<file path="src/rtl/fp16_operand_unpack_pkg.sv">
// Shared FP16 field geometry and the decoded-operand record used by the
// operand unpack block and its field decoder.
package fp16_operand_unpack_pkg;

  localparam int SIGN_W = 1;
  localparam int EXP_W  = 5;
  localparam int FRAC_W = 10;
  localparam int SIG_W  = 11;
  localparam int FP16_W = SIGN_W + EXP_W + FRAC_W;
  localparam int BIAS   = 15;

  localparam logic [EXP_W-1:0] EXP_SPECIAL = EXP_W'(2 * BIAS + 1);
  localparam logic [EXP_W-1:0] EXP_SUBNORM = 5'd1;

  typedef struct packed {
    logic             sign;
    logic [EXP_W-1:0] exp;
    logic [SIG_W-1:0] sig;
    logic             zero;
    logic             special;
  } fp16_dec_t;

  // Exponent an operand offers to the group max: zeros offer nothing.
  function automatic logic [EXP_W-1:0] grp_contrib(input fp16_dec_t d);
    logic [EXP_W-1:0] c;
    if (d.zero) begin
      c = '0;
    end else begin
      c = d.exp;
    end
    return c;
  endfunction

endpackage

</file>
<file path="src/rtl/fp16_field_decode.sv">
// Pure combinational split of an FP16 word into sign, effective exponent,
// significand with explicit leading bit, and zero/special flags.
module fp16_field_decode
  import fp16_operand_unpack_pkg::*;
(
  input  logic [FP16_W-1:0] data,
  output fp16_dec_t         dec
);

  logic [EXP_W-1:0]  exp_field_s;
  logic [FRAC_W-1:0] frac_s;

  assign exp_field_s = data[FRAC_W +: EXP_W];
  assign frac_s      = data[FRAC_W-1:0];

  // Classify by exponent field; subnormals share the exponent of the smallest normal.
  always_comb begin
    dec         = '0;
    dec.sign    = data[FP16_W-1];
    case (exp_field_s)
      5'd0: begin
        dec.exp     = EXP_SUBNORM;
        dec.sig     = {1'b0, frac_s};
        dec.zero    = (frac_s == 10'd0);
        dec.special = 1'b0;
      end
      EXP_SPECIAL: begin
        dec.exp     = EXP_SPECIAL;
        dec.sig     = {1'b1, frac_s};
        dec.zero    = 1'b0;
        dec.special = 1'b1;
      end
      default: begin
        dec.exp     = exp_field_s;
        dec.sig     = {1'b1, frac_s};
        dec.zero    = 1'b0;
        dec.special = 1'b0;
      end
    endcase
  end

endmodule

</file>
<file path="src/rtl/fp16_operand_unpack.sv">
// Single-stage FP16 operand unpacker: decodes each accepted operand, tags the
// last operand of every GROUP_SIZE group and reports that group's max exponent.
module fp16_operand_unpack
  import fp16_operand_unpack_pkg::*;
#(
  parameter int GROUP_SIZE = 4
) (
  input  logic              clk,
  input  logic              rst_n,
  input  logic              in_valid,
  output logic              in_ready,
  input  logic [FP16_W-1:0] in_data,
  output logic              out_valid,
  input  logic              out_ready,
  output logic              out_sign,
  output logic [EXP_W-1:0]  out_exp,
  output logic [SIG_W-1:0]  out_sig,
  output logic              out_zero,
  output logic              out_special,
  output logic              out_last,
  output logic [EXP_W:0]    out_grp_max_exp
);

  localparam int CNT_W = (GROUP_SIZE > 2) ? $clog2(GROUP_SIZE) : 1;
  localparam logic [CNT_W-1:0] CNT_LAST = CNT_W'(GROUP_SIZE - 1);

  fp16_dec_t        dec_s;
  logic             accept_s;
  logic             pop_s;
  logic             is_last_s;
  logic [EXP_W-1:0] contrib_s;
  logic [EXP_W-1:0] max_next_s;
  logic [CNT_W-1:0] cnt_r;
  logic [EXP_W-1:0] run_max_r;

  fp16_field_decode u_decode (
    .data (in_data),
    .dec  (dec_s)
  );

  assign in_ready  = !out_valid || out_ready;
  assign accept_s  = in_valid && in_ready;
  assign pop_s     = out_valid && out_ready;
  assign is_last_s = (cnt_r == CNT_LAST);
  assign contrib_s = grp_contrib(dec_s);

  // Running max including the operand currently being offered.
  always_comb begin
    max_next_s = run_max_r;
    if (contrib_s > run_max_r) begin
      max_next_s = contrib_s;
    end else begin
      max_next_s = run_max_r;
    end
  end

  // Output register, group position counter and running max; a closing
  // operand reports the group max and restarts tracking in the same cycle.
  always_ff @(posedge clk or negedge rst_n) begin
    if (!rst_n) begin
      out_valid       <= 1'b0;
      out_sign        <= 1'b0;
      out_exp         <= '0;
      out_sig         <= '0;
      out_zero        <= 1'b0;
      out_special     <= 1'b0;
      out_last        <= 1'b0;
      out_grp_max_exp <= '0;
      cnt_r           <= '0;
      run_max_r       <= '0;
    end else if (accept_s) begin
      out_valid   <= 1'b1;
      out_sign    <= dec_s.sign;
      out_exp     <= dec_s.exp;
      out_sig     <= dec_s.sig;
      out_zero    <= dec_s.zero;
      out_special <= dec_s.special;
      out_last    <= is_last_s;
      if (is_last_s) begin
        out_grp_max_exp <= {1'b0, max_next_s};
        cnt_r           <= '0;
        run_max_r       <= '0;
      end else begin
        out_grp_max_exp <= '0;
        cnt_r           <= cnt_r + CNT_W'(1);
        run_max_r       <= max_next_s;
      end
    end else if (pop_s) begin
      out_valid       <= 1'b0;
      out_sign        <= 1'b0;
      out_exp         <= '0;
      out_sig         <= '0;
      out_zero        <= 1'b0;
      out_special     <= 1'b0;
      out_last        <= 1'b0;
      out_grp_max_exp <= '0;
    end else begin
      out_valid <= out_valid;
    end
  end

endmodule

</file>
<file path="config.mk">
export PLATFORM = asap7
export DESIGN_NAME = fp16_operand_unpack
export DESIGN_NICKNAME = d
export VERILOG_FILES = /design/src/rtl/fp16_operand_unpack_pkg.sv /design/src/rtl/fp16_field_decode.sv /design/src/rtl/fp16_operand_unpack.sv
export SDC_FILE = /design/constraint.sdc
export NUM_CORES = 1
export LEC_CHECK = 0
export ABC_AREA = 1
export BUFFER_PORTS_ARGS = -buffer_cell BUFx4_ASAP7_75t_R
export CAP_MARGIN = 20
export CORE_ASPECT_RATIO = 1.75
export CORE_MARGIN = 1
export CORE_UTILIZATION = 51
export CORNER = BC
export CTS_BUF_LIST = BUFx8_ASAP7_75t_R
export CTS_CLUSTER_SIZE = 40
export DETAILED_ROUTE_END_ITERATION = 6
export PLACE_DENSITY = 0.8
export REMOVE_ABC_BUFFERS = 1
export SLEW_MARGIN = 10
export SYNTH_ARGS = -nofsm -noshare
export SYNTH_HDL_FRONTEND = slang
export SYNTH_SLANG_ARGS = --single-unit
</file>
<file path="constraint.sdc">
# times in ps, capacitances in fF
create_clock -name clk -period 177 [get_ports clk]
set_input_delay 26.55 -clock clk [delete_from_list [all_inputs] [get_ports clk]]
set_output_delay 26.55 -clock clk [all_outputs]
set_load 2 [all_outputs]
</file>
<file path="asap7_excerpts/config.mk">
# Some lines of asap7/config.mk
# The design's config.mk overrides what is set with ?=.
export DONT_USE_CELLS          = *x1p*_ASAP7* *xp*_ASAP7*
export DONT_USE_CELLS          += SDF* ICG*
export MIN_ROUTING_LAYER       ?= M2
export MIN_CLK_ROUTING_LAYER   ?= M4
export MAX_ROUTING_LAYER       ?= M7
</file>
<file path="asap7_excerpts/tech.lef">
# Some lines of asap7/lef/asap7_tech_1x_201209.lef
LAYER M2
  TYPE ROUTING ;
  DIRECTION HORIZONTAL ;
  WIDTH 0.018 ;
  PITCH 0.045 0.036 ;
END M2
LAYER M3
  TYPE ROUTING ;
  DIRECTION VERTICAL ;
  PITCH 0.036 ;
  WIDTH 0.018 ;
END M3
LAYER M4
  TYPE ROUTING ;
  DIRECTION HORIZONTAL ;
  PITCH 0.048 ;
  WIDTH 0.024 ;
END M4
LAYER M5
  TYPE ROUTING ;
  DIRECTION VERTICAL ;
  PITCH 0.048 ;
  WIDTH 0.024 ;
END M5
LAYER M6
  TYPE ROUTING ;
  DIRECTION HORIZONTAL ;
  PITCH 0.064 ;
  WIDTH 0.032 ;
END M6
LAYER M7
  TYPE ROUTING ;
  DIRECTION VERTICAL ;
  PITCH 0.064 ;
  WIDTH 0.032 ;
  TYPE ROUTING ;
  DIRECTION VERTICAL ;
END M7
# Some lines of asap7/lef/asap7sc7p5t_28_R_1x_220121a.lef
SITE asap7sc7p5t
  CLASS CORE ;
  SIZE 0.054 BY 0.270 ;
END asap7sc7p5t
</file>
<file path="asap7_excerpts/setRC.tcl">
# Some lines of asap7/setRC.tcl
# Resistance in kohm and capacitance in fF, per um of wire. Final timing uses extracted values instead.
set_layer_rc -layer M2 -resistance 4.62311E-02 -capacitance 1.84542E-01
set_layer_rc -layer M3 -resistance 3.63251E-02 -capacitance 1.53955E-01
set_layer_rc -layer M4 -resistance 2.03083E-02 -capacitance 1.89434E-01
set_layer_rc -layer M5 -resistance 1.93005E-02 -capacitance 1.71593E-01
set_layer_rc -layer M6 -resistance 1.18619E-02 -capacitance 1.76146E-01
set_layer_rc -layer M7 -resistance 1.25311E-02 -capacitance 1.47030E-01
set_wire_rc -signal -resistance 3.23151E-02 -capacitance 1.73323E-01
set_wire_rc -clock -resistance 5.13971E-02 -capacitance 1.44549E-01
</file>
<file path="asap7_excerpts/cells.lib">
/* Excerpt of the cell library that the flow read, with its values unchanged. Cells: for some kinds
   of gate, the type with the most total area after synthesis (run 1). Some cells of the worst setup
   path after layout (run 1) are included. Some of that path's arcs have their delay table, with
   only the index points near the path's slews and loads. Where several tables fit an arc's edges,
   the slowest sets its delay; tables that set no delay on this path are left out. The other tables
   are samples, cut to their first index points. Units and nominal conditions, the same in each
   file, are given once. Everything else is left out. */
/* asap7/lib/NLDM/asap7sc7p5t_AO_RVT_FF_nldm_211120.lib.gz */
library (asap7sc7p5t_AO_RVT_FF_nldm_211120) {
  delay_model : table_lookup;
  capacitive_load_unit (1,ff);
  leakage_power_unit : "1pW";
  time_unit : "1ps";
  voltage_unit : "1V";
  input_threshold_pct_fall : 50;
  input_threshold_pct_rise : 50;
  nom_temperature : 0;
  nom_voltage : 0.77;
  output_threshold_pct_fall : 50;
  output_threshold_pct_rise : 50;
  slew_lower_threshold_pct_fall : 10;
  slew_lower_threshold_pct_rise : 10;
  slew_upper_threshold_pct_fall : 90;
  slew_upper_threshold_pct_rise : 90;
  operating_conditions (PVT_0P77V_0C) {
    process : 1;
    temperature : 0;
    voltage : 0.77;
  }
  cell (AO32x1_ASAP7_75t_R) {
    area : 0.11664;
    leakage_power () {
      value : 81.0493;
    }
    pin (Y) {
      direction : output;
      function : "(A1 * A2 * A3) + (B1 * B2)";
    }
    pin (A1) {
      direction : input;
      capacitance : 0.555933;
    }
    pin (A2) {
      direction : input;
      capacitance : 0.469737;
    }
    pin (A3) {
      direction : input;
      capacitance : 0.517448;
    }
    pin (B1) {
      direction : input;
      capacitance : 0.485909;
    }
    pin (B2) {
      direction : input;
      capacitance : 0.443089;
    }
  }
}
/* asap7/lib/NLDM/asap7sc7p5t_INVBUF_RVT_FF_nldm_220122.lib.gz */
library (asap7sc7p5t_INVBUF_RVT_FF_nldm_211120) {
  lu_table_template (delay_template_7x7_x1) {
    variable_1 : input_net_transition;
    variable_2 : total_output_net_capacitance;
  }
  cell (INVx1_ASAP7_75t_R) {
    area : 0.04374;
    leakage_power () {
      value : 32.6162;
    }
    pin (Y) {
      direction : output;
      function : "!A";
    }
    pin (A) {
      direction : input;
      capacitance : 0.683716;
    }
  }
  cell (INVx6_ASAP7_75t_R) {
    area : 0.11664;
    pin (Y) {
      direction : output;
      function : "!A";
      timing () {
        related_pin : "A";
        timing_sense : negative_unate;
        timing_type : combinational;
        cell_fall (delay_template_7x7_x1) {
          index_1 ("20, 40, 80");
          index_2 ("5.76, 11.52");
          values ( \
            "8.30547, 11.6861", \
            "10.4255, 14.952", \
            "12.9599, 18.9904" \
          );
        }
      }
    }
    pin (A) {
      direction : input;
      capacitance : 3.86653;
    }
  }
}
/* asap7/lib/NLDM/asap7sc7p5t_OA_RVT_FF_nldm_211120.lib.gz */
library (asap7sc7p5t_OA_RVT_FF_nldm_211120) {
  lu_table_template (delay_template_7x7_x1) {
    variable_1 : input_net_transition;
    variable_2 : total_output_net_capacitance;
  }
  cell (OAI21x1_ASAP7_75t_R) {
    area : 0.11664;
    leakage_power () {
      value : 91.5746;
    }
    pin (Y) {
      direction : output;
      function : "(!A1 * !A2) + (!B)";
      timing () {
        related_pin : "A2";
        timing_sense : negative_unate;
        timing_type : combinational;
        cell_rise (delay_template_7x7_x1) {
          index_1 ("10, 20");
          index_2 ("0.72, 1.44");
          values ( \
            "8.79694, 10.7015", \
            "10.6223, 12.7978" \
          );
        }
      }
    }
    pin (A1) {
      direction : input;
      capacitance : 1.23921;
    }
    pin (A2) {
      direction : input;
      capacitance : 1.07892;
    }
    pin (B) {
      direction : input;
      capacitance : 1.37889;
    }
  }
}
/* asap7/lib/NLDM/asap7sc7p5t_SIMPLE_RVT_FF_nldm_211120.lib.gz */
library (asap7sc7p5t_SIMPLE_RVT_FF_nldm_250407) {
  lu_table_template (delay_template_7x7) {
    variable_1 : input_net_transition;
    variable_2 : total_output_net_capacitance;
  }
  cell (NAND2x1_ASAP7_75t_R) {
    area : 0.08748;
    pin (Y) {
      direction : output;
      function : "(!A) + (!B)";
      timing () {
        related_pin : "B";
        timing_sense : negative_unate;
        timing_type : combinational;
        cell_fall (delay_template_7x7) {
          index_1 ("10, 20");
          index_2 ("0.72, 1.44, 2.88, 5.76");
          values ( \
            "6.2146, 8.04685, 11.0664, 16.9149", \
            "7.52647, 9.95867, 13.8238, 19.9753" \
          );
        }
      }
    }
    pin (A) {
      direction : input;
      capacitance : 1.07898;
    }
    pin (B) {
      direction : input;
      capacitance : 1.08055;
    }
  }
  cell (NOR2x1_ASAP7_75t_R) {
    area : 0.08748;
    pin (Y) {
      direction : output;
      function : "(!A * !B)";
      timing () {
        related_pin : "B";
        timing_sense : negative_unate;
        timing_type : combinational;
        cell_fall (delay_template_7x7) {
          index_1 ("10, 20, 40");
          index_2 ("1.44, 2.88");
          values ( \
            "9.07232, 12.5792", \
            "11.4265, 15.6103", \
            "14.5169, 20.0074" \
          );
        }
      }
    }
    pin (A) {
      direction : input;
      capacitance : 1.08944;
    }
    pin (B) {
      direction : input;
      capacitance : 1.10419;
    }
  }
  cell (NOR2x2_ASAP7_75t_R) {
    area : 0.1458;
    pin (Y) {
      direction : output;
      function : "(!A * !B)";
      timing () {
        related_pin : "A";
        timing_sense : negative_unate;
        timing_type : combinational;
        cell_fall (delay_template_7x7) {
          index_1 ("10, 20");
          index_2 ("1.44, 2.88");
          values ( \
            "8.44666, 10.2645", \
            "10.7156, 13.02" \
          );
        }
      }
    }
    pin (A) {
      direction : input;
      capacitance : 2.10831;
    }
    pin (B) {
      direction : input;
      capacitance : 2.22658;
    }
  }
  cell (XNOR2x1_ASAP7_75t_R) {
    area : 0.17496;
    pin (Y) {
      direction : output;
      function : "(A * B) + (!A * !B)";
      timing () {
        related_pin : "B";
        timing_sense : positive_unate;
        timing_type : combinational;
        when : "A";
        cell_rise (delay_template_7x7) {
          index_1 ("20, 40");
          index_2 ("0.72, 1.44");
          values ( \
            "16.9695, 18.4264", \
            "19.5197, 21.0044" \
          );
        }
      }
    }
    pin (A) {
      direction : input;
      capacitance : 1.68122;
    }
    pin (B) {
      direction : input;
      capacitance : 1.69924;
    }
  }
}
/* asap7/lib/NLDM/asap7sc7p5t_SEQ_RVT_FF_nldm_220123.lib */
library (asap7sc7p5t_SEQ_RVT_FF_nldm_220123) {
  lu_table_template (delay_template_7x7) {
    variable_1 : input_net_transition;
    variable_2 : total_output_net_capacitance;
  }
  power_lut_template (passive_power_template_7x1) {
    variable_1 : input_transition_time;
  }
  cell (DFFASRHQNx1_ASAP7_75t_R) {
    area : 0.37908;
    leakage_power () {
      value : 190.671;
    }
    pin (QN) {
      direction : output;
      function : "IQN";
      timing () {
        related_pin : "CLK";
        timing_sense : non_unate;
        timing_type : rising_edge;
        cell_rise (delay_template_7x7) {
          index_1 ("5, 10, 20, 40");
          index_2 ("2.88, 5.76");
          values ( \
            "46.3054, 55.9834", \
            "47.8334, 57.5094", \
            "50.5411, 60.2201", \
            "54.4694, 64.1477" \
          );
        }
      }
    }
    pin (CLK) {
      direction : input;
      capacitance : 0.503152;
      internal_power () {
        when : "(!D * !RESETN * !SETN * !QN)";
        rise_power (passive_power_template_7x1) {
          index_1 ("5, 10, 20");
          values ( \
            "0.3345, 0.32966, 0.324972" \
          );
        }
      }
    }
    pin (D) {
      direction : input;
      capacitance : 0.623429;
    }
    pin (RESETN) {
      direction : input;
      capacitance : 0.802909;
    }
    pin (SETN) {
      direction : input;
      capacitance : 1.16446;
    }
    ff (IQN,IQNN) {
      clear : "!SETN";
      clocked_on : "CLK";
      next_state : "!D";
      preset : "!RESETN";
    }
  }
}
</file>
# Word level (Yosys, flattened, before mapping)

Index checks and enable logic that the tools add are counted.

Flip-flop bits (word level): 34
Input port bits: 20
Output and inout port bits: 28
Logic and storage cells: 39

$add $sub $neg: 1
Magnitude comparators: 1
Eq/ne operators: 2
Mux-type cells: 18
Reduce and logical (&&, ||, !) cells: 7

Operator list:

| kind                                                           | number |
|---|---|
| 18-bit case mux with 2 select lines                            | 1 |
| 5-bit 2-to-1 mux                                               | 6 |
| 11-bit 2-to-1 mux                                              | 2 |
| 6-bit 2-to-1 mux                                               | 2 |
| 10-bit logical NOT                                             | 1 |
| 1-bit 2-to-1 mux                                               | 6 |
| 5-bit == test (second input constant)                          | 1 |
| 5-bit > comparator                                             | 1 |
| 5-bit logical NOT                                              | 1 |
| 2-bit by 1-bit adder with 2-bit output (second input constant) | 1 |
| 2-bit == test (second input constant)                          | 1 |
| 1-bit logical AND                                              | 2 |
| 2-bit 2-to-1 mux                                               | 1 |
| 2-bit nonzero test                                             | 1 |
| 1-bit logical NOT                                              | 1 |
| 1-bit logical OR                                               | 1 |

# Logic depth before layout (Yosys ltp)

Gate-level depths: netlist (run 1).

Depth after elaboration: 7
Mapped depth: 9
Mapped depth without buffers: 9

# By module

From an unflattened synthesis (run 1), not the netlist that was laid out.

Cell total of the unflattened synthesis: 198
Area total of the unflattened synthesis: 27.819 um^2

By module, submodules not included:

| module              | instances | cells an instance | area each (um^2) | sequential area each (um^2) |
|---|---|---|---|---|
| fp16_operand_unpack | 1         | 168               | 24.801           | 12.510 |
| fp16_field_decode   | 1         | 30                | 3.018            | 0.000 |

# Worst setup path after synthesis (run 1)

OpenSTA, ideal clock, no wires.

Path type: reg2reg
From: register run_max_r[2]
To: register out_grp_max_exp[2]
Library setup time: 15.4 ps
Arrival time: 164.2 ps
Data required time: 161.6 ps
Setup slack: -2.6 ps
Cell stages (with the launch flop): 9
Buffers on the path: 0
Period minus slack after synthesis: 179.6 ps
Cell sequence: DFFASRHQNx1 XOR2x1 AOI21x1 NOR2x2 NOR2x2 INVx6 OAI21x1 NAND2x1 OAI21x1

Longest elaborated chain between the ends: 4

RTL lines:

| item                   | RTL line                  | source |
|---|---|---|
| from (decl)            | fp16_operand_unpack.sv:34 | `logic [EXP_W-1:0] run_max_r;` |
| from (signal assigned) | fp16_operand_unpack.sv:86 | `run_max_r <= max_next_s;` |
| 5-bit > comparator     | fp16_operand_unpack.sv:50 | `if (contrib_s > run_max_r) begin` |
| 5-bit 2-to-1 mux *     | fp16_operand_unpack.sv:50 |  |
| 5-bit 2-to-1 mux *     | fp16_operand_unpack.sv:79 | `if (is_last_s) begin` |
| 6-bit 2-to-1 mux *     | fp16_operand_unpack.sv:71 | `end else if (accept_s) begin` |
| to (signal assigned)   | fp16_operand_unpack.sv:80 | `out_grp_max_exp <= {1'b0, max_next_s};` |
| to (decl)              | fp16_operand_unpack.sv:21 | `output logic [EXP_W:0] out_grp_max_exp` |

Every way passes the cells marked *; elsewhere a longest branch is shown, timed or not.
A chain may end at the register's enable or synchronous reset.

# Final worst setup path (run 1)

From: register run_max_r[3]
To: register out_grp_max_exp[3]

Same word-level chain as after synthesis.

# Use of the excerpt's cells after synthesis (run 1)

Cells by type:

| library cell     | number | area (um^2) |
|---|---|---|
| DFFASRHQNx1      | 33     | 12.510 |
| AO32x1           | 18     | 2.100 |
| INVx1            | 40     | 1.750 |
| OAI21x1          | 15     | 1.750 |
| NOR2x1           | 13     | 1.137 |
| NAND2x1          | 12     | 1.050 |
| XNOR2x1          | 2      | 0.350 |
| NOR2x2           | 2      | 0.292 |
| INVx6            | 1      | 0.117 |
| other types (20) | 50     | 5.307 |
| total            | 186    | 26.361 |

# Cell delays on the worst setup path of the routed design (run 1)

Extracted parasitics: loads include the wires, and delays are computed at the effective capacitance, not at the whole load.

Path type: reg2reg
Launch clock arrival: 34.9 ps

Arcs:

| library cell | timing arc | edges      | input wire delay (ps) | input slew (ps) | output load (fF) | arc delay (ps) | output arrival (ps) |
|---|---|---|---|---|---|---|---|
| DFFASRHQNx1  | CLK->QN    | rise->rise | 0.0                   | 10.5            | 3.15             | 48.8           | 83.7 |
| XNOR2x1      | B->Y       | rise->rise | 0.2                   | 29.3            | 1.16             | 19.0           | 102.9 |
| NOR2x1       | B->Y       | rise->fall | 0.1                   | 15.9            | 2.05             | 12.1           | 115.1 |
| INVx2        | A->Y       | fall->rise | 0.1                   | 16.0            | 3.31             | 10.7           | 125.9 |
| NOR2x2       | A->Y       | rise->fall | 0.3                   | 13.9            | 2.31             | 10.5           | 136.7 |
| NOR2x2       | B->Y       | fall->rise | 0.2                   | 11.6            | 9.46             | 18.4           | 155.3 |
| INVx6        | A->Y       | rise->fall | 0.7                   | 32.3            | 5.61             | 9.3            | 165.3 |
| OAI21x1      | A2->Y      | fall->rise | 0.3                   | 12.1            | 1.28             | 10.7           | 176.2 |
| NAND2x1      | B->Y       | rise->fall | 0.1                   | 17.0            | 2.36             | 11.6           | 187.9 |
| OAI21x1      | A2->Y      | fall->rise | 0.2                   | 15.8            | 0.82             | 10.1           | 198.2 |

Arrival time: 198.3 ps
Data required time: 197.7 ps
Setup slack: -0.7 ps

==> results of run 1 <==
==> through the flow <==
stage	total power, mW	setup TNS (ps)	worst slack (ps)	area [sq um]
after global placement	0.931	0	1.52	34.6
after detailed placement	0.936	-3.15	-0.734	34.6
final	1.17	-0.660	-0.660	36.3
after floorplan	0.766	-183	-24.6	27.0
after CTS	1.17	-10.0	-1.83	35.8
after global routing	1.20	-43.2	-5.91	36.3
==> flip-flops by register name, indices dropped and copies added, names as in the netlist <==
register / flops
cnt_r: 2
out_sig: 11
out_last: 1
out_exp: 5
out_special: 1
out_zero: 1
out_grp_max_exp: 5
run_max_r: 5
out_valid: 1
out_sign: 1
==> power by group through the flow <==
stage | registers, mW | clock network (mW) | logic [mW]
finish | 0.371 | 0.228 | 0.566
global route | 0.376 | 0.237 | 0.591
CTS | 0.373 | 0.229 | 0.566
detailed placement | 0.377 | 0 | 0.558
global placement | 0.376 | 0 | 0.555
floorplan | 0.381 | 0 | 0.385
==> worst max-delay path: cells and delay by family (launching register included) <==
kind,cells,cell delay (ps)
xor gates and xnor gates,1,19
and+or+nand+nor,4,53
buffers and inverters,2,20
AOI/OAI and AO/OA,2,21
DFF,1,49
==> what timing repair did <==
item                                   4_1_cts  5_1_grt
hold buffers                                 0        1
resized for setup                            3        1
setup buffers                                2        4
endpoints found under the hold margin        0        1
pin swaps                                   13       10
setup endpoints to repair                    9        9
==> final timing paths <==
kind                         startpoint            endpoint  slack (ps)
setup / recovery           run_max_r[3]  out_grp_max_exp[3]        -0.7
hold / removal              in_data[15]            out_sign          12
setup reg to reg           run_max_r[3]  out_grp_max_exp[3]        -0.7
hold reg to reg              out_exp[1]          out_exp[1]          46
max in group asynchronous         rst_n  out_grp_max_exp[2]         148
min in group asynchronous         rst_n          out_sig[8]          12
==> logic make-up after synthesis <==
kind of cell	count (synthesis)	share of synthesized area, %
buffers and inverters	51	10.1
AOI/OAI and AO/OA	48	20.2
and+or+nand+nor	45	17.5
DFF	33	47.5
xor gates and xnor gates	6	3.82
other	2	0.332
adders and majority gates	1	0.498
==> metal layers <==
metal | GRT usage [%] | vias to the layer above | wire, microns
M7 | 0 | - | 0
M6 | 0 | 0 | 0
M5 | 4.35 | 0 | 35
M4 | 3.10 | 39 | 41
M3 | 18.4 | 114 | 312
M2 | 13.5 | 1078 | 159
M1 | - | 749 | -
==> placed cells by master, fill, tap and decap left out, types with 2 or more instances in the layout <==
cell	synthesis	routed
BUFx4_ASAP7_75t_R	0	46
DFFASRHQNx1_ASAP7_75t_R	33	33
AOI21x1_ASAP7_75t_R	3	3
OA21x2_ASAP7_75t_R	2	2
AND2x2_ASAP7_75t_R	6	6
INVx1_ASAP7_75t_R	40	42
NAND2x2_ASAP7_75t_R	1	2
XNOR2x1_ASAP7_75t_R	2	2
AO32x1_ASAP7_75t_R	18	18
AO21x1_ASAP7_75t_R	9	9
NAND2x1_ASAP7_75t_R	12	11
OAI21x1_ASAP7_75t_R	15	15
BUFx8_ASAP7_75t_R	0	5
TIEHIx1_ASAP7_75t_R	1	33
AND3x1_ASAP7_75t_R	3	3
INVx2_ASAP7_75t_R	1	2
NAND3x1_ASAP7_75t_R	6	6
BUFx3_ASAP7_75t_R	1	15
NOR2x1_ASAP7_75t_R	13	13
NOR2x2_ASAP7_75t_R	2	2
XOR2x2_ASAP7_75t_R	2	2
==> cell usage after synthesis, drive strengths merged <==
library cell,count
INV,42
DFFASRHQN,33
AO32,18
NOR2,15
OAI21,15
NAND2,13
AO21,9
BUF,9
AND2,6
NAND3,6
AND3,3
AOI21,3
XNOR2,3
XOR2,3
OA21,2
AO221,1
MAJ,1
NOR3,1
OR2,1
TIEHI,1
TIELO,1
==> final cells by class <==
cell class                      instances  share of cell area, %
Clock inverter                          3                  0.361
Tap cell                               68                   5.46
Multi-Input combinational cell        100                   30.7
Inverter                               42                   5.34
Tie cell                               34                   4.10
Sequential cell                        33                   34.5
Clock buffer                            5                   2.41
Timing Repair Buffer                   63                   17.1
==> flow_summary.json, run 1 <==
{
  "route.vias.total": 1980,
  "worst_r2r_path_depth": 9,
  "fp.dieH_microns": 11.5,
  "power.net_switching_mw": 0.437,
  "globalRoute.totalOverflow": 0,
  "synthTopCellsByArea": "DFFASRHQNx1_ASAP7_75t_R, AO32x1_ASAP7_75t_R, INVx1_ASAP7_75t_R",
  "synth_cell_types": 29,
  "worst-path-max-fanout": 5,
  "drt_drc_violations_left": 0,
  "worst_hold_path_type": "primary input to register",
  "first_global_vias": 2029,
  "gp_congestion": 0.546,
  "setup.worst_path.start_class": "register",
  "path_cells": "XNOR2x1 -> NOR2x1 -> INVx2 -> NOR2x2 -> NOR2x2 -> INVx6 -> OAI21x1 -> NAND2x1 -> OAI21x1",
  "grt_first_pass_wirelength_microns": 906,
  "power_density_nw_per_um2": 32100,
  "grt_use_total_pct": 8.10,
  "synth.ff_latch_count": 33,
  "pins_over_slew_limit": 0,
  "synth_top_area_share_pct": 47.5,
  "cellInternalPower_mw": 0.729,
  "clock_tree_from_tritoncts": "built",
  "worst_slew_pin_slew_ps": 65.0,
  "grt_max_degree": 34,
  "power.ir.vdd_worst_mv": 13.7,
  "hold_viol": 0,
  "min_period_over_period_pct": 100,
  "drtIter0Drc": 68,
  "critical_path_class": "register to register",
  "violated_checks": "negative setup slack",
  "io_pins": 48,
  "postLayoutCoreUtil_pct": 73.2,
  "synth_sequential_area_ratio_pct": 47.5,
  "firstDrtPassIters": 3,
  "avgViaCountPerCell": 5.69,
  "dieWidth_microns": 7.43,
  "cap_viol_max_count": 0,
  "syn2layout_area_growth_pct": 37.7,
  "worstPathArrival_ps": 198,
  "clk_latency_ps": 35,
  "hpwl_microns": 419,
  "number_of_routed_nets_with_antenna_violations": 0,
  "total_leakage_power_nw": 17.3,
  "synthesis.yosys.warnings": 1,
  "fraction_of_layout_cells_with_a_size_suffix_above_1_pct": 31.4,
  "nNetsFinal": 299,
  "final.min_clock_period_ps": 178,
  "post-route-worst-setup-slack_ps": -0.660,
  "tritoncts_num_sinks": 33,
  "fmax_mhz": 5630,
  "post_synth_inst_count": 186,
  "worst_clock_skew_ps": 1.24,
  "cts_max_level": 2,
  "worst-endpoint-required_ps": 198,
  "layout.filler_cells": 279,
  "min_path_cells": 2,
  "power_frac_seq_pct": 31.9,
  "multi_input_area_sq_um": 11.2,
  "holdWs_ps": 11.7,
  "numPortBuffers": 46,
  "clkSlewWorstSetupHoldPaths_ps": 11,
  "sequential_cell_area_sq_um": 12.5,
  "combPwrFrac_pct": 48.6,
  "synth_largest_area_cell": "DFFASRHQNx1_ASAP7_75t_R",
  "place_inst": 333,
  "share_clk_of_total_power_pct": 19.6,
  "netSwitchingFraction_pct": 37.5,
  "cts_buf_count": 5,
  "post_synth_instance_area_sq_um": 26.4,
  "slew_headroom_pct": 79.7,
  "synth_area_per_cell_sq_um": 0.142,
  "routed_wirelength_microns": 548,
  "cp_slowest_stage_delay_ps": 49,
  "root_buffer": "BUFx8_ASAP7_75t_R",
  "rsz0062_at_grt": "true",
  "worst_setup_path_end_kind": "register",
  "rows": 34,
  "antenna_diode_count": 0,
  "clk_path_buf_depth": 2,
  "outcome": "finished, violations left",
  "design.core.area_sq_um": 49.6,
  "initial_core_util_pct": 53.2,
  "dieArea_sq_um": 85.6,
  "final-setup-viol-count": 1,
  "finish.cell_count_without_fillers": 348,
  "crit_path_top_delay_cell": "DFFASRHQNx1_ASAP7_75t_R",
  "route.detailed.wl_per_inst_microns": 1.57
}
No activity file was read; power rests on OpenSTA's default activity.
==> run 2, diff against run 1 <==
SKIP_CTS_REPAIR_TIMING = 1   (was unset)
==> flow_summary.json, run 2 (same netlist as run 1, synthesis figures left out) <==
{
  "rows": 34,
  "crit_path_top_delay_cell": "DFFASRHQNx1_ASAP7_75t_R",
  "cap_viol_max_count": 0,
  "power.ir.vdd_worst_mv": 13.7,
  "io_pins": 48,
  "avgViaCountPerCell": 5.67,
  "clk_path_buf_depth": 2,
  "fmax_mhz": 5590,
  "final-setup-viol-count": 8,
  "sequential_cell_area_sq_um": 12.5,
  "fp.dieH_microns": 11.5,
  "nNetsFinal": 297,
  "m4_wirelength_microns": 41,
  "worstPathArrival_ps": 200,
  "hpwl_microns": 419,
  "min_period_over_period_pct": 101,
  "crit_buf_inv": 2,
  "worst-path-max-fanout": 5,
  "globalRoute.totalOverflow": 0,
  "post-route-worst-setup-slack_ps": -1.83,
  "cts_buf_count": 5,
  "clock_tree_from_tritoncts": "built",
  "cts_max_level": 2,
  "grt_use_total_pct": 8.05,
  "worst_slew_pin_slew_ps": 66.8,
  "largest_register_by_flop_count": "out_sig",
  "cp_slowest_stage_delay_ps": 49,
  "layout.filler_cells": 286,
  "worst_setup_path_end_kind": "register",
  "number_of_routed_nets_with_antenna_violations": 0,
  "syn2layout_area_growth_pct": 37.1,
  "final_cell_mix": "BUFx4_ASAP7_75t_R, INVx1_ASAP7_75t_R, DFFASRHQNx1_ASAP7_75t_R, TIEHIx1_ASAP7_75t_R, AO32x1_ASAP7_75t_R",
  "path_cells": "XNOR2x1 -> NOR2x1 -> INVx2 -> NOR2x2 -> NOR2x2 -> INVx6 -> NAND2x2 -> OAI21x1 -> OAI21x1",
  "total_leakage_power_nw": 17.2,
  "final.min_clock_period_ps": 179,
  "worst-endpoint-required_ps": 198,
  "dieWidth_microns": 7.43,
  "worst_hold_path_type": "primary input to async pin",
  "multi_input_area_sq_um": 11.2,
  "rsz0062_at_grt": "true",
  "grt_max_degree": 34,
  "fraction_of_layout_cells_with_a_size_suffix_above_1_pct": 30.9,
  "root_buffer": "BUFx8_ASAP7_75t_R",
  "numPortBuffers": 46,
  "pins_over_slew_limit": 0,
  "gp_congestion": 0.546,
  "design.core.area_sq_um": 49.6,
  "drt-m2-wl_microns": 157,
  "drt_drc_violations_left": 0,
  "worst_clock_skew_ps": 1.39,
  "postLayoutCellArea_sq_um": 36.1,
  "routed-wl-m3_microns": 313,
  "firstDrtPassIters": 4,
  "power_density_nw_per_um2": 32200,
  "setup.worst_path.start_class": "register",
  "outcome": "finished, violations left",
  "clkSlewWorstSetupHoldPaths_ps": 10,
  "violated_checks": "negative setup slack",
  "dpl_cell_area_sq_um": 34.6,
  "route.vias.total": 1961,
  "largest_register_ffs": 11,
  "slew_headroom_pct": 79.1,
  "mostFrequentLayoutCell": "BUFx4_ASAP7_75t_R",
  "dieArea_sq_um": 85.6,
  "report.power.total_mw": 1.16,
  "post-place-ws_ps": -0.734,
  "critical_path_class": "register to register",
  "first_global_vias": 2015,
  "drtIter0Drc": 87,
  "clk_latency_ps": 35,
  "routed_wirelength_microns": 544,
  "tritoncts_num_sinks": 33,
  "initial_core_util_pct": 53.2,
  "hold_viol": 0,
  "route.detailed.wl_per_inst_microns": 1.57,
  "cpLargestDelayFamily": "simple AND/OR/NAND/NOR gates",
  "grt_first_pass_wirelength_microns": 900,
  "antenna_diode_count": 0
}
==> run 2: cell count changes in the layout (fill, tap and decap cells not counted) <==
cell                previous run  this run
BUFx3_ASAP7_75t_R             15        13
BUFx4_ASAP7_75t_R             46        45
BUFx4f_ASAP7_75t_R             0         1
==> run 2: per-layer routing <==
metal	share of wire [%]	global-route usage (%)
M2	29	13.6
M5	5.9	4.12
M4	7.5	2.96
M7	0	0
M6	0	0
M3	58	18.3
==> run 2: report_power, final <==
part / internal [mW] / switching, mW / total, mW
sequential: 0.325 / 0.0468 / 0.372
clock: 0.131 / 0.0952 / 0.227
combinational: 0.271 / 0.293 / 0.565
total: 0.728 / 0.436 / 1.16
==> run 2: path summary, 6_finish.rpt <==
check                                  start            endpoint  slack, ps  cells past startpoint
min in group clk                  in_data[1]          out_sig[1]         12                      2
max in group asynchronous              rst_n  out_grp_max_exp[1]        147                      2
worst max register to register  run_max_r[3]  out_grp_max_exp[0]         -2                      9
worst min-delay path                   rst_n          out_sig[8]         11                      2
worst min register to register    out_exp[1]          out_exp[1]         46                      2
worst max-delay path            run_max_r[3]  out_grp_max_exp[0]         -2                      9
==> run 2: area by class of cell <==
cell class	instances	area share, %
Timing Repair Buffer	61	16.8
Clock inverter	3	0.363
Sequential cell	33	34.6
Inverter	42	5.37
Tie cell	34	4.11
Tap cell	68	5.49
Multi-Input combinational cell	100	30.9
Clock buffer	5	2.42
==> run 2: per-stage QoR <==
stage	instances	utilization, %	hold WS (ps)	TNS (ps)
after floorplan	209	-	9.65	-183
after global placement	333	69.7	38.5	0
after detailed placement	333	69.7	38.0	-3.15
after CTS	341	71.8	1.56	-35.6
after global routing	346	72.9	10.8	-54.9
final	346	72.9	11.2	-9.35
==> run 3, diff against run 2 <==
CORE_UTILIZATION = 56   (was 51)
PLACE_DENSITY = 0.83   (was 0.8)
SKIP_LAST_GASP = 1   (was unset)
clock period = 170 ps   (was 177 ps; I/O delays follow)
==> flow_summary.json, run 3 (same netlist as run 1, synthesis figures left out) <==
{
  "crit_path_top_delay_cell": "DFFASRHQNx1_ASAP7_75t_R",
  "worst-endpoint-required_ps": 145,
  "largest_register_by_flop_count": "out_sig",
  "drt_drc_violations_left": 0,
  "design.core.area_sq_um": 45.7,
  "clk_latency_ps": 36,
  "io_pins": 48,
  "final.min_clock_period_ps": 183,
  "worst_r2r_endpoint": "run_max_r[2]",
  "numPortBuffers": 46,
  "grt_use_total_pct": 8.77,
  "worst-path-max-fanout": 19,
  "setup.worst_path.start_class": "register",
  "number_of_routed_nets_with_antenna_violations": 0,
  "place_inst": 336,
  "syn2layout_area_growth_pct": 38.4,
  "regToRegStartpoint": "run_max_r[2]",
  "final_cell_mix": "BUFx4_ASAP7_75t_R, INVx1_ASAP7_75t_R, DFFASRHQNx1_ASAP7_75t_R, TIEHIx1_ASAP7_75t_R, AO32x1_ASAP7_75t_R",
  "initial_core_util_pct": 57.7,
  "route.vias.total": 1952,
  "cp_slowest_stage_delay_ps": 43,
  "worst_r2r_path_depth": 8,
  "worstPathArrival_ps": 157,
  "cap_viol_max_count": 0,
  "clkSlewWorstSetupHoldPaths_ps": 11,
  "violated_checks": "negative setup slack",
  "clock_tree_from_tritoncts": "built",
  "outcome": "finished, violations left",
  "rsz0062_at_grt": "true",
  "cpLargestDelayFamily": "buffers and inverters",
  "reg2reg_setup_slack_ps": -13,
  "crit_buf_inv": 3,
  "largest_register_ffs": 11,
  "hold_viol": 0,
  "total_leakage_power_nw": 17.6,
  "slew_headroom_pct": 79.7,
  "routed_wirelength_microns": 545,
  "antenna_diode_count": 0,
  "cts_max_level": 2,
  "timing.setup.tns_ps": -106,
  "worst_clock_skew_ps": 1.53,
  "mostFrequentLayoutCell": "BUFx4_ASAP7_75t_R",
  "clk_path_buf_depth": 2,
  "worst_slew_pin_slew_ps": 65.1,
  "hpwl_microns": 423,
  "gp_congestion": 0.528,
  "root_buffer": "BUFx8_ASAP7_75t_R",
  "grt_first_pass_wirelength_microns": 873,
  "route.detailed.wl_per_inst_microns": 1.57,
  "min_period_over_period_pct": 108,
  "finish.cell_count_without_fillers": 347,
  "critical_path_class": "register to output pin",
  "tritoncts_num_sinks": 33,
  "rows": 33,
  "firstDrtPassIters": 4,
  "power.ir.vdd_worst_mv": 18.5,
  "final-setup-viol-count": 9,
  "fraction_of_layout_cells_with_a_size_suffix_above_1_pct": 32.0,
  "cts_buf_count": 5,
  "post-route-worst-setup-slack_ps": -13.0,
  "worst_hold_path_type": "primary input to async pin",
  "fmax_mhz": 5460,
  "avgViaCountPerCell": 5.63,
  "drtIter0Drc": 62,
  "path_cells": "INVx1 -> NAND2x2 -> BUFx6f -> BUFx4",
  "grt_max_degree": 34,
  "first_global_vias": 1988,
  "power_density_nw_per_um2": 34700,
  "globalRoute.totalOverflow": 0,
  "worst_setup_path_end_kind": "output pin",
  "fp.dieH_microns": 11.1,
  "nNetsFinal": 300,
  "dieArea_sq_um": 79.6,
  "dieWidth_microns": 7.19,
  "pins_over_slew_limit": 0
}
## run 3: layer usage
layer	GRT usage, %	wire, microns	up-vias	share of wire [%]
M4	3.15	47	38	8.6
M2	15.5	150	1039	28
M1	-	-	752	-
M7	0	0	-	0
M3	19.7	314	123	58
M5	4.00	33	0	6.1
M6	0	0	0	0
## run 3: cell type report
cell class / count / area (sq um)
repair buffers: 64 / 6.31
fillers: 241 / 9.23
well taps: 66 / 1.92
multi-input cells: 100 / 11.2
inverters: 42 / 1.92
clock inverters: 2 / 0.117
flip-flops and latches: 33 / 12.5
clock buffers: 6 / 1.05
tie cells: 34 / 1.49
## run 3: power breakdown
group	total, mW	switching, mW	internal [mW]	leakage (nW)
Clock	0.269	0.105	0.163	0.978
Sequential	0.387	0.0488	0.338	3.68
Combinational	0.612	0.313	0.298	12.9
## run 3: how the worst max path moves through the flow
stage                       startpoint                  to  slack, ps  cells past startpoint
final                        out_valid            in_ready        -13                      4
after global routing         out_valid            in_ready        -18                      4
after CTS                    out_valid            in_ready        -30                      4
after detailed placement  run_max_r[3]        run_max_r[1]        -11                      9
after global placement    run_max_r[2]  out_grp_max_exp[3]         -9                      8
after floorplan              out_valid        run_max_r[0]        -32                      6
## run 3: per-stage QoR
stage | total power [mW] | setup slack, ps | hold WS, ps | utilization, % | instance area, sq um
final | 1.27 | -13.0 | 9.80 | 79.8 | 36.5
after global routing | 1.31 | -17.8 | 9.13 | 79.8 | 36.5
after CTS | 1.26 | -30.4 | 1.10 | 79.0 | 36.1
after detailed placement | 0.994 | -11.0 | 37.9 | 76.5 | 34.9
after global placement | 0.988 | -8.98 | 37.7 | 76.5 | 34.9
after floorplan | 0.798 | -31.6 | 8.60 | - | 27.0
